===== src/rtl/mem_bist.sv =====
// mem_bist: four-phase march BIST (write A up, verify A up, write ~A down, verify ~A down).
// First-failure capture of fail_addr/fail_data is built only when MEM_BIST_FAIL_LOG_EN is defined.
module mem_bist #(
  parameter int unsigned ADDR_WIDTH   = 13,
  parameter int unsigned DATA_WIDTH   = 64,
  parameter int unsigned READ_LATENCY = 1
) (
  input  logic                  clock,
  input  logic                  reset,
  input  logic                  start,
  output logic                  busy,
  output logic                  done,
  output logic                  pass,
  output logic [15:0]           err_count,
  output logic [ADDR_WIDTH-1:0] fail_addr,
  output logic [DATA_WIDTH-1:0] fail_data,
  output logic [ADDR_WIDTH-1:0] mem_address,
  output logic [DATA_WIDTH-1:0] mem_data,
  output logic                  mem_wren,
  input  logic [DATA_WIDTH-1:0] mem_q
);
  localparam int unsigned STEP_WIDTH = ADDR_WIDTH + 2;
  localparam int unsigned DEPTH      = 1 << ADDR_WIDTH;
  localparam logic [STEP_WIDTH-1:0] LAST_WR = STEP_WIDTH'(DEPTH - 1);
  localparam logic [STEP_WIDTH-1:0] LAST_RD = STEP_WIDTH'(DEPTH + READ_LATENCY - 1);

  typedef enum logic [2:0] {IDLE, WR_A, RD_A, WR_B, RD_B, DONE} state_t;

  state_t                  state, state_nxt;
  logic [STEP_WIDTH-1:0]   step, step_nxt;
  logic [ADDR_WIDTH-1:0]   addr_c;
  logic [DATA_WIDTH-1:0]   data_c;
  logic                    wren_c, issue_c, invert_c;
  logic                    rd_issue;
  logic                    start_run_c, finish_c, mismatch_c;
  logic [READ_LATENCY-1:0] pipe_valid;
  logic [DATA_WIDTH-1:0]   pipe_exp [READ_LATENCY];

  // Address bits replicated from bit 0 upward, truncated at the top.
  function automatic logic [DATA_WIDTH-1:0] pattern_a(input logic [ADDR_WIDTH-1:0] a);
    logic [DATA_WIDTH-1:0] p;
    for (int i = 0; i < DATA_WIDTH; i++) p[i] = a[i % ADDR_WIDTH];
    return p;
  endfunction

  always_ff @(posedge clock) begin
    if (reset) begin
      state <= IDLE;
      step  <= '0;
    end else begin
      state <= state_nxt;
      step  <= step_nxt;
    end
  end

  always_comb begin
    state_nxt = state;
    step_nxt  = step + STEP_WIDTH'(1);
    case (state)
      IDLE, DONE: begin
        step_nxt = '0;
        if (start) state_nxt = WR_A;
      end
      WR_A: if (step == LAST_WR) begin state_nxt = RD_A; step_nxt = '0; end
      RD_A: if (step == LAST_RD) begin state_nxt = WR_B; step_nxt = '0; end
      WR_B: if (step == LAST_WR) begin state_nxt = RD_B; step_nxt = '0; end
      RD_B: if (step == LAST_RD) begin state_nxt = DONE; step_nxt = '0; end
      default: begin state_nxt = IDLE; step_nxt = '0; end
    endcase
  end

  // Memory-side controls for the upcoming cycle; descending phases use the complemented step.
  always_comb begin
    addr_c   = step_nxt[ADDR_WIDTH-1:0];
    wren_c   = 1'b0;
    issue_c  = 1'b0;
    invert_c = 1'b0;
    case (state_nxt)
      WR_A: wren_c = 1'b1;
      RD_A: issue_c = (step_nxt[STEP_WIDTH-1:ADDR_WIDTH] == '0);
      WR_B: begin
        wren_c   = 1'b1;
        invert_c = 1'b1;
        addr_c   = ~step_nxt[ADDR_WIDTH-1:0];
      end
      RD_B: begin
        issue_c  = (step_nxt[STEP_WIDTH-1:ADDR_WIDTH] == '0);
        invert_c = 1'b1;
        addr_c   = ~step_nxt[ADDR_WIDTH-1:0];
      end
      default: ;
    endcase
    data_c = pattern_a(addr_c) ^ {DATA_WIDTH{invert_c}};
  end

  always_ff @(posedge clock) begin
    if (reset) begin
      mem_address <= '0;
      mem_data    <= '0;
      mem_wren    <= 1'b0;
      rd_issue    <= 1'b0;
    end else begin
      mem_address <= addr_c;
      mem_data    <= data_c;
      mem_wren    <= wren_c;
      rd_issue    <= issue_c;
    end
  end

  // Read pipe: mem_data holds the expected word while a read is presented.
  always_ff @(posedge clock) begin
    if (reset) begin
      pipe_valid <= '0;
    end else begin
      pipe_valid[0] <= rd_issue;
      for (int i = 1; i < READ_LATENCY; i++) pipe_valid[i] <= pipe_valid[i-1];
    end
  end

  always_ff @(posedge clock) begin
    pipe_exp[0] <= mem_data;
    for (int i = 1; i < READ_LATENCY; i++) pipe_exp[i] <= pipe_exp[i-1];
  end

  assign start_run_c = ((state == IDLE) || (state == DONE)) && start;
  assign finish_c    = (state == RD_B) && (state_nxt == DONE);
  assign mismatch_c  = pipe_valid[READ_LATENCY-1] && (mem_q != pipe_exp[READ_LATENCY-1]);

  always_ff @(posedge clock) begin
    if (reset) begin
      busy      <= 1'b0;
      done      <= 1'b0;
      pass      <= 1'b0;
      err_count <= '0;
    end else if (start_run_c) begin
      busy      <= 1'b1;
      done      <= 1'b0;
      pass      <= 1'b0;
      err_count <= '0;
    end else begin
      if (mismatch_c && (err_count != 16'hFFFF)) err_count <= err_count + 16'd1;
      if (finish_c) begin
        busy <= 1'b0;
        done <= 1'b1;
        pass <= (err_count == 16'd0) && !mismatch_c;
      end
    end
  end

`ifdef MEM_BIST_FAIL_LOG_EN
  logic                  fail_seen;
  logic [ADDR_WIDTH-1:0] pipe_addr [READ_LATENCY];

  always_ff @(posedge clock) begin
    pipe_addr[0] <= mem_address;
    for (int i = 1; i < READ_LATENCY; i++) pipe_addr[i] <= pipe_addr[i-1];
  end

  always_ff @(posedge clock) begin
    if (reset || start_run_c) begin
      fail_seen <= 1'b0;
      fail_addr <= '0;
      fail_data <= '0;
    end else if (mismatch_c && !fail_seen) begin
      fail_seen <= 1'b1;
      fail_addr <= pipe_addr[READ_LATENCY-1];
      fail_data <= mem_q;
    end
  end
`else
  assign fail_addr = '0;
  assign fail_data = '0;
`endif

endmodule


===== config.mk =====
export PLATFORM = ihp-sg13g2
export DESIGN_NAME = mem_bist
export DESIGN_NICKNAME = d
export VERILOG_FILES = /design/src/rtl/mem_bist.sv
export SDC_FILE = /design/constraint.sdc
export NUM_CORES = 1
export LEC_CHECK = 0
export BUFFER_PORTS_ARGS = -buffer_cell sg13g2_buf_4
export CAP_MARGIN = 20
export CORE_ASPECT_RATIO = 0.75
export CORE_MARGIN = 24
export CORE_UTILIZATION = 43
export CTS_BUF_LIST = sg13g2_buf_16
export CTS_CLUSTER_DIAMETER = 120
export DETAILED_ROUTE_END_ITERATION = 7
export GPL_TIMING_DRIVEN = 0
export PLACE_DENSITY = 0.85
export SLEW_MARGIN = 10
export SYNTH_ARGS = -nofsm -noshare
export SYNTH_HDL_FRONTEND = slang
export SYNTH_SLANG_ARGS = --single-unit

===== constraint.sdc =====
create_clock -name clock -period 1.8 [get_ports clock]
set_input_delay 0.18 -clock clock [delete_from_list [all_inputs] [get_ports clock]]
set_output_delay 0.18 -clock clock [all_outputs]
set_load 0.02 [all_outputs]

==> metrics, run 1 <==
slew margin rel. 87.3%; Ant. Diodes 0; DRC violations left 0; Crit. Startpoint step[2]; Setup WS pre-CTS -0.0674 ns; Final Skew 0.00834 ns; Slew @ Worst Pin 0.319 ns; CTS Buf Count 17; via count 4178; GRT Total Usage 8.44%; vias per cell 4.62; Row Count 30; max frequency 589 MHz; fin crit share 94.4%; core box area 0.0176 sq mm; startpoint types flop; P_leak 436 nW; FILL cells 823; Cell Pwr Density 345 mW/mm^2; first-pass GRT wire length 31100 um; Synth Warn # 1; Metal3 wire length 9040 um; NumNets Final 960; post-synthesis cell type count 36; Port Buf Inserts 162; CTS clk-pin slew, worst paths 0.02 ns; commonest non-fill, non-tap cell in the layout buf_1; number of hold buffers added after CTS 0; Avg Inst Size Synth 14.5 sq um; Max Cap Viol 0; worst-skew pair later-pin latency 0.21 ns; Max clock buf depth 2; Synth Register Bits 66; TritonCTS clock tree built; placed cells 866; Tot Pwr 0.00426 W; count of final max-slew check failures 0; Setup WS post-layout 0.102 ns; GP Congestion 0.614; share of cells above drive strength 1 23.6%; worst vdd ir 12.9 mV; CTS H-tree depth 4; Finish-stage setup viols 0; remaining antenna violation count 0; worst path required time 1.88 ns; critical path data arrival time 1.78 ns; footprint of the multi-input gates 0.00328 sq mm; hpwl dp 18600 um; mapped cell area 0.00783 sq mm; kind of critical path reg2reg; register area 0.00324 sq mm; most frequent cells in the layout buf_1, buf_4, tielo; Iteration-0 DRC Markers 168; grt total ovfl 0; CP Max Fanout 8; Critical Path Sink Type flop; num tapcells 0; fin crit period 1.70 ns; CTS Root Cell buf_16; Metal2 WL 12700 um; RR Startpoint step[2]; final core utilization 70.0%; Cell Count, Final, Fillers Out 905; Sink Count 66; Initial Util 44.4%; status finished with violations; Hold Startpoint step[9]; synthesized instance count 542; Die W 204 um; Ports 241; initial antenna violation count 0; Seq/Total Area, Yosys 41.3%; violated checks max-fanout violations; Layout area overhead 57.5%; Hold Slack 0.206 ns; Final Hold Viols 0; Die Height 165 um; vias in the first global route 4085; DRT Pass-1 Iters 4; Worst Hold Class reg2reg; DR WL Metal4 287 um; drt total wl 22000 um; max-fanout violation count 1; die area 0.0336 sq mm; largest net degree at the start of global routing 17; WL per Instance 24.3 um
-- power by group --
part / switching (W) / total, W / internal, W
sequential: 0.00000481 / 0.00200 / 0.00200
combinational: 0.000183 / 0.000329 / 0.000146
clock: 0.000543 / 0.00193 / 0.00138
-- routing by layer --
layer   track usage (%)  up-vias  part of all wire [%]
Metal5                0        -                     0
Metal1                -     2301                     -
Metal2             22.1     1818                    58
Metal4                0        0                   1.3
Metal3             12.9       59                    41
-- synth_stat cells --
cell type  count  area share, %
nand4_1       16            2.2
xor2_1        16            3.0
nor4_1        12            1.7
tiehi          1          0.093
nor3_1         3           0.35
nor2b_1        4           0.46
o21ai_1       11            1.3
tielo          1          0.093
nand2_1       12            1.1
nand2_2        5           0.69
a221oi_1       5           0.93
nand2b_1       6           0.69
inv_1          8           0.56
or4_1          5           0.93
or3_2          1           0.19
buf_4          3           0.56
buf_8          4            1.2
buf_1        155             14
mux2_1        11            2.5
nor4_2         3           0.83
nand3b_1       3           0.49
a21oi_1       12            1.4
nor3_2         1           0.21
dfrbpq_1      66             41
a22oi_1        9            1.2
or3_1         10            1.6
or2_1          6           0.69
xnor2_1       29            5.4
a21o_1         5           0.81
and2_1        20            2.3
a21oi_2        2           0.37
and3_1         3           0.49
nor2_1        62            5.7
buf_2          4           0.46
nand3_1       20            2.3
and4_1         8            1.5
-- critical path, cell delays in order, from the launching register on --
cell and delay, ns:
dfrbpq_1 0.20, buf_2 0.13, or4_1 0.23, nor4_2 0.20, a21o_1 0.15, buf_4 0.10, nand2_1 0.05, o21ai_1 0.05
buf_2 0.11, buf_8 0.07, buf_4 0.12, xnor2_1 0.09, nor2_1 0.07
-- registers in the layout (all words and copies together) (netlist names) --
register	cells
pass	1
step	15
mem_wren	1
state	3
pipe_valid	1
done	1
rd_issue	1
err_count	16
pipe_exp	13
mem_address	13
busy	1
-- kinds of logic (layout without fill, tap and decap cells) --
family                 count (synthesis)  after routing  synth area share (%)
AND/OR/NAND/NOR                      200            200                  24.5
buffers and inverters                174            396                  17.1
flip-flops                            66             66                  41.3
XOR/XNOR                              45             45                  8.34
AO/OA/AOI/OAI                         44             44                  6.02
multiplexers                          11             11                  2.55
other                                  2            143                 0.185
-- what timing repair did --
item                                    CTS  global route
resized for setup                         3            13
setup buffers                             0             8
endpoints found under the setup margin   11            17
pin swaps                                 3             9
-- stage by stage --
stage	setup TNS (ns)	instance area, sq um
after global routing	-0.00304	12300
after detailed placement	-0.392	11400
after global placement	0	11200
after floorplan	0	8860
final	0	12300
after CTS	0	12200
-- area by class of cell --
cell class | instances | area share [%]
Clock buffer | 17 | 6.25
Multi-Input combinational cell | 300 | 26.6
Sequential cell | 66 | 26.2
Clock inverter | 14 | 0.618
Inverter | 8 | 0.353
Buffer | 166 | 10.6
Tie cell | 143 | 8.41
Timing Repair Buffer | 191 | 21.0
-- worst paths after layout --
path / cells after the start / endpoint / slack (ns)
max reg2reg: 12 / mem_address[9] / 0.10
max: 12 / mem_address[9] / 0.10
min: 0 / pipe_exp[0][61] / 0.21
min reg2reg: 0 / pipe_exp[0][61] / 0.21
No activity file was read; power rests on OpenSTA's default activity.
==> run 2, diff against run 1 <==
Clock period 1.8 ns to 1.7 ns, I/O delays scaled along.
==> run 2 against run 1 <==
Net effect:
- the flow still finishes with violations (max-fanout violations)
- die area did not move
- critical path depth unchanged
- clock-buffer cell count unchanged
- register-to-register slack hardly changed
- combinational power increased by 6.7%
- sequential cell count stayed put
- sequential power is 6% higher
- clock skew shrank 0.0019 ns
- hold slack improved by 0.0010 ns
- final area up 1.1%
==> metrics, run 2 (same netlist as run 1, synthesis figures left out) <==
CP top delay family simple AND/OR/NAND/NOR gates (unchanged); status finished with violations (unchanged); Setup WS post-layout 0.0877 ns (was 0.102 ns); fin crit share 94.8% (was 94.4%); Row Count 30 (unchanged); Critical Path Sink Type flop (unchanged); max incr delay on CP 0.22 ns (was 0.23 ns); GP Congestion 0.614 (unchanged); Sink Count 66 (unchanged); commonest non-fill, non-tap cell in the layout buf_1 (unchanged); vias in the first global route 4099 (was 4085); share of cells above drive strength 1 24.7% (was 23.6%); P_leak 433 nW (was 436 nW); grt total ovfl 0 (unchanged); Ports 241 (unchanged); Slew @ Worst Pin 0.305 ns (was 0.319 ns); slew margin rel. 87.8% (was 87.3%); NumNets Final 970 (was 960); Top reg by flops err_count (unchanged); worst-path cell chain buf_4, or4_1, nor4_2, a21o_1, buf_4, nand2_1, o21ai_1, buf_2, buf_8, buf_8, xnor2_1, nor2_1 (was buf_2, or4_1, nor4_2, a21o_1, buf_4, nand2_1, o21ai_1, buf_2, buf_8, buf_4, xnor2_1, nor2_1); worst-skew pair later-pin latency 0.21 ns (about the same); DRT Pass-1 Iters 4 (unchanged); vias per cell 4.64 (was 4.62); max-fanout violation count 1 (unchanged); CTS H-tree depth 4 (unchanged); die area 0.0336 sq mm (unchanged); TritonCTS clock tree built (unchanged); Iteration-0 DRC Markers 161 (was 168); Metal3 wire length 9100 um (was 9040 um); Metal2 WL 12800 um (was 12700 um); remaining antenna violation count 0 (unchanged); violated checks max-fanout violations (unchanged); biggest regs err_count: 16 flops, step: 15 flops (unchanged); Final Hold Viols 0 (unchanged); Worst Hold Class reg2reg (unchanged); core box area 0.0176 sq mm (unchanged); Setup WS pre-CTS -0.167 ns (was -0.0674 ns); kind of critical path reg2reg (unchanged); critical path's slowest cell or4_1 (unchanged); Die Height 165 um (unchanged); Cell Pwr Density 362 mW/mm^2 (was 345 mW/mm^2); max frequency 620 MHz (was 589 MHz); initial antenna violation count 0 (unchanged); critical path data arrival time 1.69 ns (was 1.78 ns); Final Skew 0.00649 ns (was 0.00834 ns); DR WL Metal4 365 um (was 287 um); Tot Pwr 0.00451 W (was 0.00426 W); most frequent cells in the layout buf_1, buf_4, tielo (unchanged); Ant. Diodes 0 (unchanged); drt total wl 22300 um (was 22000 um); CTS clk-pin slew, worst paths 0.02 ns (about the same); GRT Total Usage 8.47% (was 8.44%); Die W 204 um (unchanged); num tapcells 0 (unchanged); Finish-stage setup viols 0 (unchanged); count of final max-slew check failures 0 (unchanged); CTS Buf Count 17 (unchanged); CTS Root Cell buf_16 (unchanged); fin crit period 1.61 ns (was 1.70 ns); largest net degree at the start of global routing 17 (unchanged); Port Buf Inserts 162 (unchanged); hpwl dp 18600 um (unchanged); WL per Instance 24.3 um (about the same); CP Max Fanout 8 (unchanged); startpoint types flop (unchanged); DRC violations left 0 (unchanged); worst path required time 1.78 ns (was 1.88 ns); setup TNS 0 ns (unchanged); worst vdd ir 15.4 mV (was 12.9 mV); first-pass GRT wire length 31200 um (was 31100 um); Initial Util 44.4% (unchanged); max reg flops 16 (unchanged); Max Cap Viol 0 (unchanged); Hold Slack 0.207 ns (was 0.206 ns); worst path bufs/invs 5 (unchanged); via count 4249 (was 4178); Layout area overhead 59.3% (was 57.5%); Max clock buf depth 2 (unchanged)
## run 2: cell types whose count changed in the layout (fill, tap and decap cells not counted), sizes merged
cell and change:
buf +10
## run 2: metal layers
layer	part of all wire [%]	global-route usage (%)
Metal2	57	22.2
Metal3	41	12.9
Metal4	1.6	0
Metal5	0.013	0
## run 2: worst paths after layout
path / cells after the start / endpoint / slack (ns) / from
max: 12 / mem_address[9] / 0.09 / step[2]
min: 0 / pipe_exp[0][61] / 0.21 / step[9]
max reg2reg: 12 / mem_address[9] / 0.09 / step[2]
min reg2reg: 0 / pipe_exp[0][61] / 0.21 / step[9]
## run 2: metrics by stage
stage | cells | cell area [sq um] | util, %
6_report | 915 | 12500 | 70.8
5_1_grt | 915 | 12500 | 70.8
4_1_cts | 899 | 12300 | 69.5
3_5_place_dp | 866 | 11400 | 64.4
3_3_place_gp | 845 | 11200 | 63.6
2_1_floorplan | 683 | 8860 | -
## run 2: worst reg2reg max path: cells and delay by family, from the launching register on
kind                   cells  stage delay (ns)
AO/OA/AOI/OAI              2             0.20
XOR/XNOR                   1             0.08
AND/OR/NAND/NOR            4             0.53
flip-flops                 1             0.20
buffers and inverters      5             0.47
## run 2: cell type report
class / count / area (sq um)
Inverter: 8 / 43.5
Sequential cell: 66 / 3240
Tie cell: 143 / 1040
Clock inverter: 14 / 76.2
Multi-Input combinational cell: 300 / 3290
Timing Repair Buffer: 201 / 2720
Buffer: 166 / 1300
Fill cell: 806 / 5150
Clock buffer: 17 / 771
## run 2: where the power goes
group	internal [W]	switching (W)	total (W)
clock network	0.00146	0.000577	0.00204
logic	0.000156	0.000195	0.000351
registers	0.00212	0.00000413	0.00212
total	0.00374	0.000777	0.00451
## run 2: what timing repair did
action | 4_1_cts | 5_1_grt
hold buffers | 0 | 0
setup endpoints to repair | 18 | 18
setup buffers | 2 | 16
pin swaps | 4 | 20
gates resized for setup | 9 | 25
==> run 3, diff against run 2 <==
Settings changed: CTS_BUF_LIST sg13g2_buf_16 to sg13g2_buf_8.
==> run 3 against run 2 <==
Net effect:
- wire length is 1.5% lower
- core utilization is 2.4 points lower
- sequential power hardly changed
- clock-buffer cell count stayed put
- register-to-register slack hardly changed
- critical endpoint is now rd_issue
- setup slack worse by 0.0034 ns
- clock skew is 0.0012 ns lower
- first-iteration DRC count is 18% higher
- non-clock buffer count is 4 lower
- the run still ends with max-fanout violations unresolved
- power is 18% lower
- final cell count is 0.44% lower
- highest routed layer is now Metal4
- final area is 3.4% lower
==> metrics, run 3 (same netlist as run 1, synthesis figures left out) <==
Row Count 30 (unchanged); TritonCTS clock tree built (unchanged); num tapcells 0 (unchanged); switching power 0.000661 W (was 0.000777 W); P_leak 444 nW (was 433 nW); commonest non-fill, non-tap cell in the layout buf_1 (unchanged); FILL cells 852 (was 806); Critical Path Sink Type flop (unchanged); number of hold buffers added after CTS 0 (unchanged); Max Cap Viol 0 (unchanged); startpoint types flop (unchanged); CTS H-tree depth 4 (unchanged); worst path required time 1.77 ns (was 1.78 ns); Initial Util 44.4% (unchanged); Layout area overhead 53.9% (was 59.3%); placed cells 866 (unchanged); CTS clk-pin slew, worst paths 0.03 ns (was 0.02 ns); WL per Instance 24.1 um (was 24.3 um); NumNets Final 966 (was 970); Worst Hold Class in2reg (was reg2reg); worst vdd ir 20.8 mV (was 15.4 mV); status finished with violations (unchanged); max frequency 619 MHz (was 620 MHz); kind of critical path reg2reg (unchanged); Die W 204 um (unchanged); initial antenna violation count 0 (unchanged); core box area 0.0176 sq mm (unchanged); grt total ovfl 0 (unchanged); largest net degree at the start of global routing 17 (unchanged); Ant. Diodes 0 (unchanged); Flop pwr share 57.6% (was 47.0%); CTS Buf Count 17 (unchanged); Port Buf Inserts 162 (unchanged); Ports 241 (unchanged); GP Congestion 0.614 (unchanged); switch share 17.9% (was 17.2%); hpwl dp 18600 um (unchanged); DRT Pass-1 Iters 4 (unchanged); Iteration-0 DRC Markers 190 (was 161); via count 4199 (was 4249); worst-skew pair later-pin latency 0.22 ns (was 0.21 ns); DRC violations left 0 (unchanged); Finish-stage setup viols 0 (unchanged); slew margin rel. 87.9% (was 87.8%); count of final max-slew check failures 0 (unchanged); max-fanout violation count 1 (unchanged); fin crit period 1.62 ns (was 1.61 ns); Top reg by flops err_count (unchanged); Sink Count 66 (unchanged); die area 0.0336 sq mm (unchanged); violated checks max-fanout violations (unchanged); footprint of the multi-input gates 0.00328 sq mm (was 0.00329 sq mm); CP Max Fanout 8 (unchanged); Max clock buf depth 2 (unchanged); biggest regs err_count: 16 flops, step: 15 flops (unchanged); Metal4 Usage GRT 0% (unchanged); grt Metal3 use 12.9% (about the same); clock share of power 33.0% (was 45.2%); Worst R2R Setup Slack 0.08 ns (was 0.09 ns); most frequent cells in the layout buf_1, buf_4, tielo (unchanged); share of cells above drive strength 1 24.8% (was 24.7%); final core utilization 68.4% (was 70.8%); Die Height 165 um (unchanged); first-pass GRT wire length 30700 um (was 31200 um); Slew @ Worst Pin 0.305 ns (about the same); vias in the first global route 4101 (was 4099); remaining antenna violation count 0 (unchanged); Metal2 usage 21.3% (was 22.2%); max reg flops 16 (unchanged); Comb pwr share 9.5% (was 7.8%); Final Hold Viols 0 (unchanged); Final Skew 0.00526 ns (was 0.00649 ns); register area 0.00325 sq mm (was 0.00324 sq mm); grt peak-use layer Metal2 (unchanged); Cell Pwr Density 305 mW/mm^2 (was 362 mW/mm^2); fin crit share 95.0% (was 94.8%); drt total wl 21900 um (was 22300 um); vias per cell 4.61 (was 4.64); Power Internal 0.00302 W (was 0.00374 W); critical path data arrival time 1.69 ns (about the same); GRT Total Usage 8.29% (was 8.47%); Cell Count, Final, Fillers Out 911 (was 915); CTS Root Cell buf_8 (was buf_16)
## run 3: cell types whose count changed in the layout (fill, tap and decap cells not counted), sizes merged
cell	before	now
buf	384	380
## run 3: layout make-up
cell class	count	share of cell area, %
buffer	166	10.8
sequential	66	27.0
timing repair buffer	197	22.0
clock buffer	17	3.33
tie	143	8.61
clock inverter	14	0.632
inverter	8	0.361
multi-input combinational	300	27.2
## run 3: what timing repair did
action,in CTS,in global routing
resized for setup,8,22
setup endpoints to repair,17,18
setup buffers,2,12
pin swaps,4,13
## run 3: power groups by stage
stage          clock, W  sequential, W  combinational [W]
2_1_floorplan         0        0.00214           0.000194
3_3_place_gp          0        0.00214           0.000319
3_5_place_dp          0        0.00214           0.000327
4_1_cts         0.00123        0.00212           0.000328
5_1_grt         0.00129        0.00212           0.000379
6_report        0.00121        0.00212           0.000348
## run 3: per-stage QoR
step	setup TNS [ns]	cell area (sq um)	worst slack, ns	total power [W]	hold slack [ns]
2_1_floorplan	0	8860	0.245	0.00233	0.230
3_3_place_gp	0	11200	0.0580	0.00246	0.251
3_5_place_dp	-1.75	11400	-0.167	0.00246	0.193
4_1_cts	0	11900	0.00227	0.00368	0.188
5_1_grt	-0.0448	12100	-0.0222	0.00379	0.209
6_report	0	12100	0.0842	0.00368	0.199
## run 3: metal layers
layer | vias to the layer above | routed length, um
Metal4 | 0 | 333
Metal2 | 1825 | 12500
Metal3 | 66 | 9160
Metal5 | - | 0
Metal1 | 2308 | -
## run 3: final timing paths
check,startpoint,endpoint,depth (start not counted)
hold reg to reg,step[9],pipe_exp[0][61],0
setup / recovery,step[0],rd_issue,10
setup reg to reg,step[0],rd_issue,10
hold / removal,reset,state[0],2
## run 3: worst max-delay path, cell delays in order, from the launching register on
cell and delay, ns:
dfrbpq_2 0.23, buf_8 0.09, buf_2 0.12, nand3_1 0.14
nor4_2 0.23, and3_1 0.17, buf_2 0.10, nor2_1 0.04
o21ai_1 0.07, nand3b_1 0.15, nor4_2 0.13
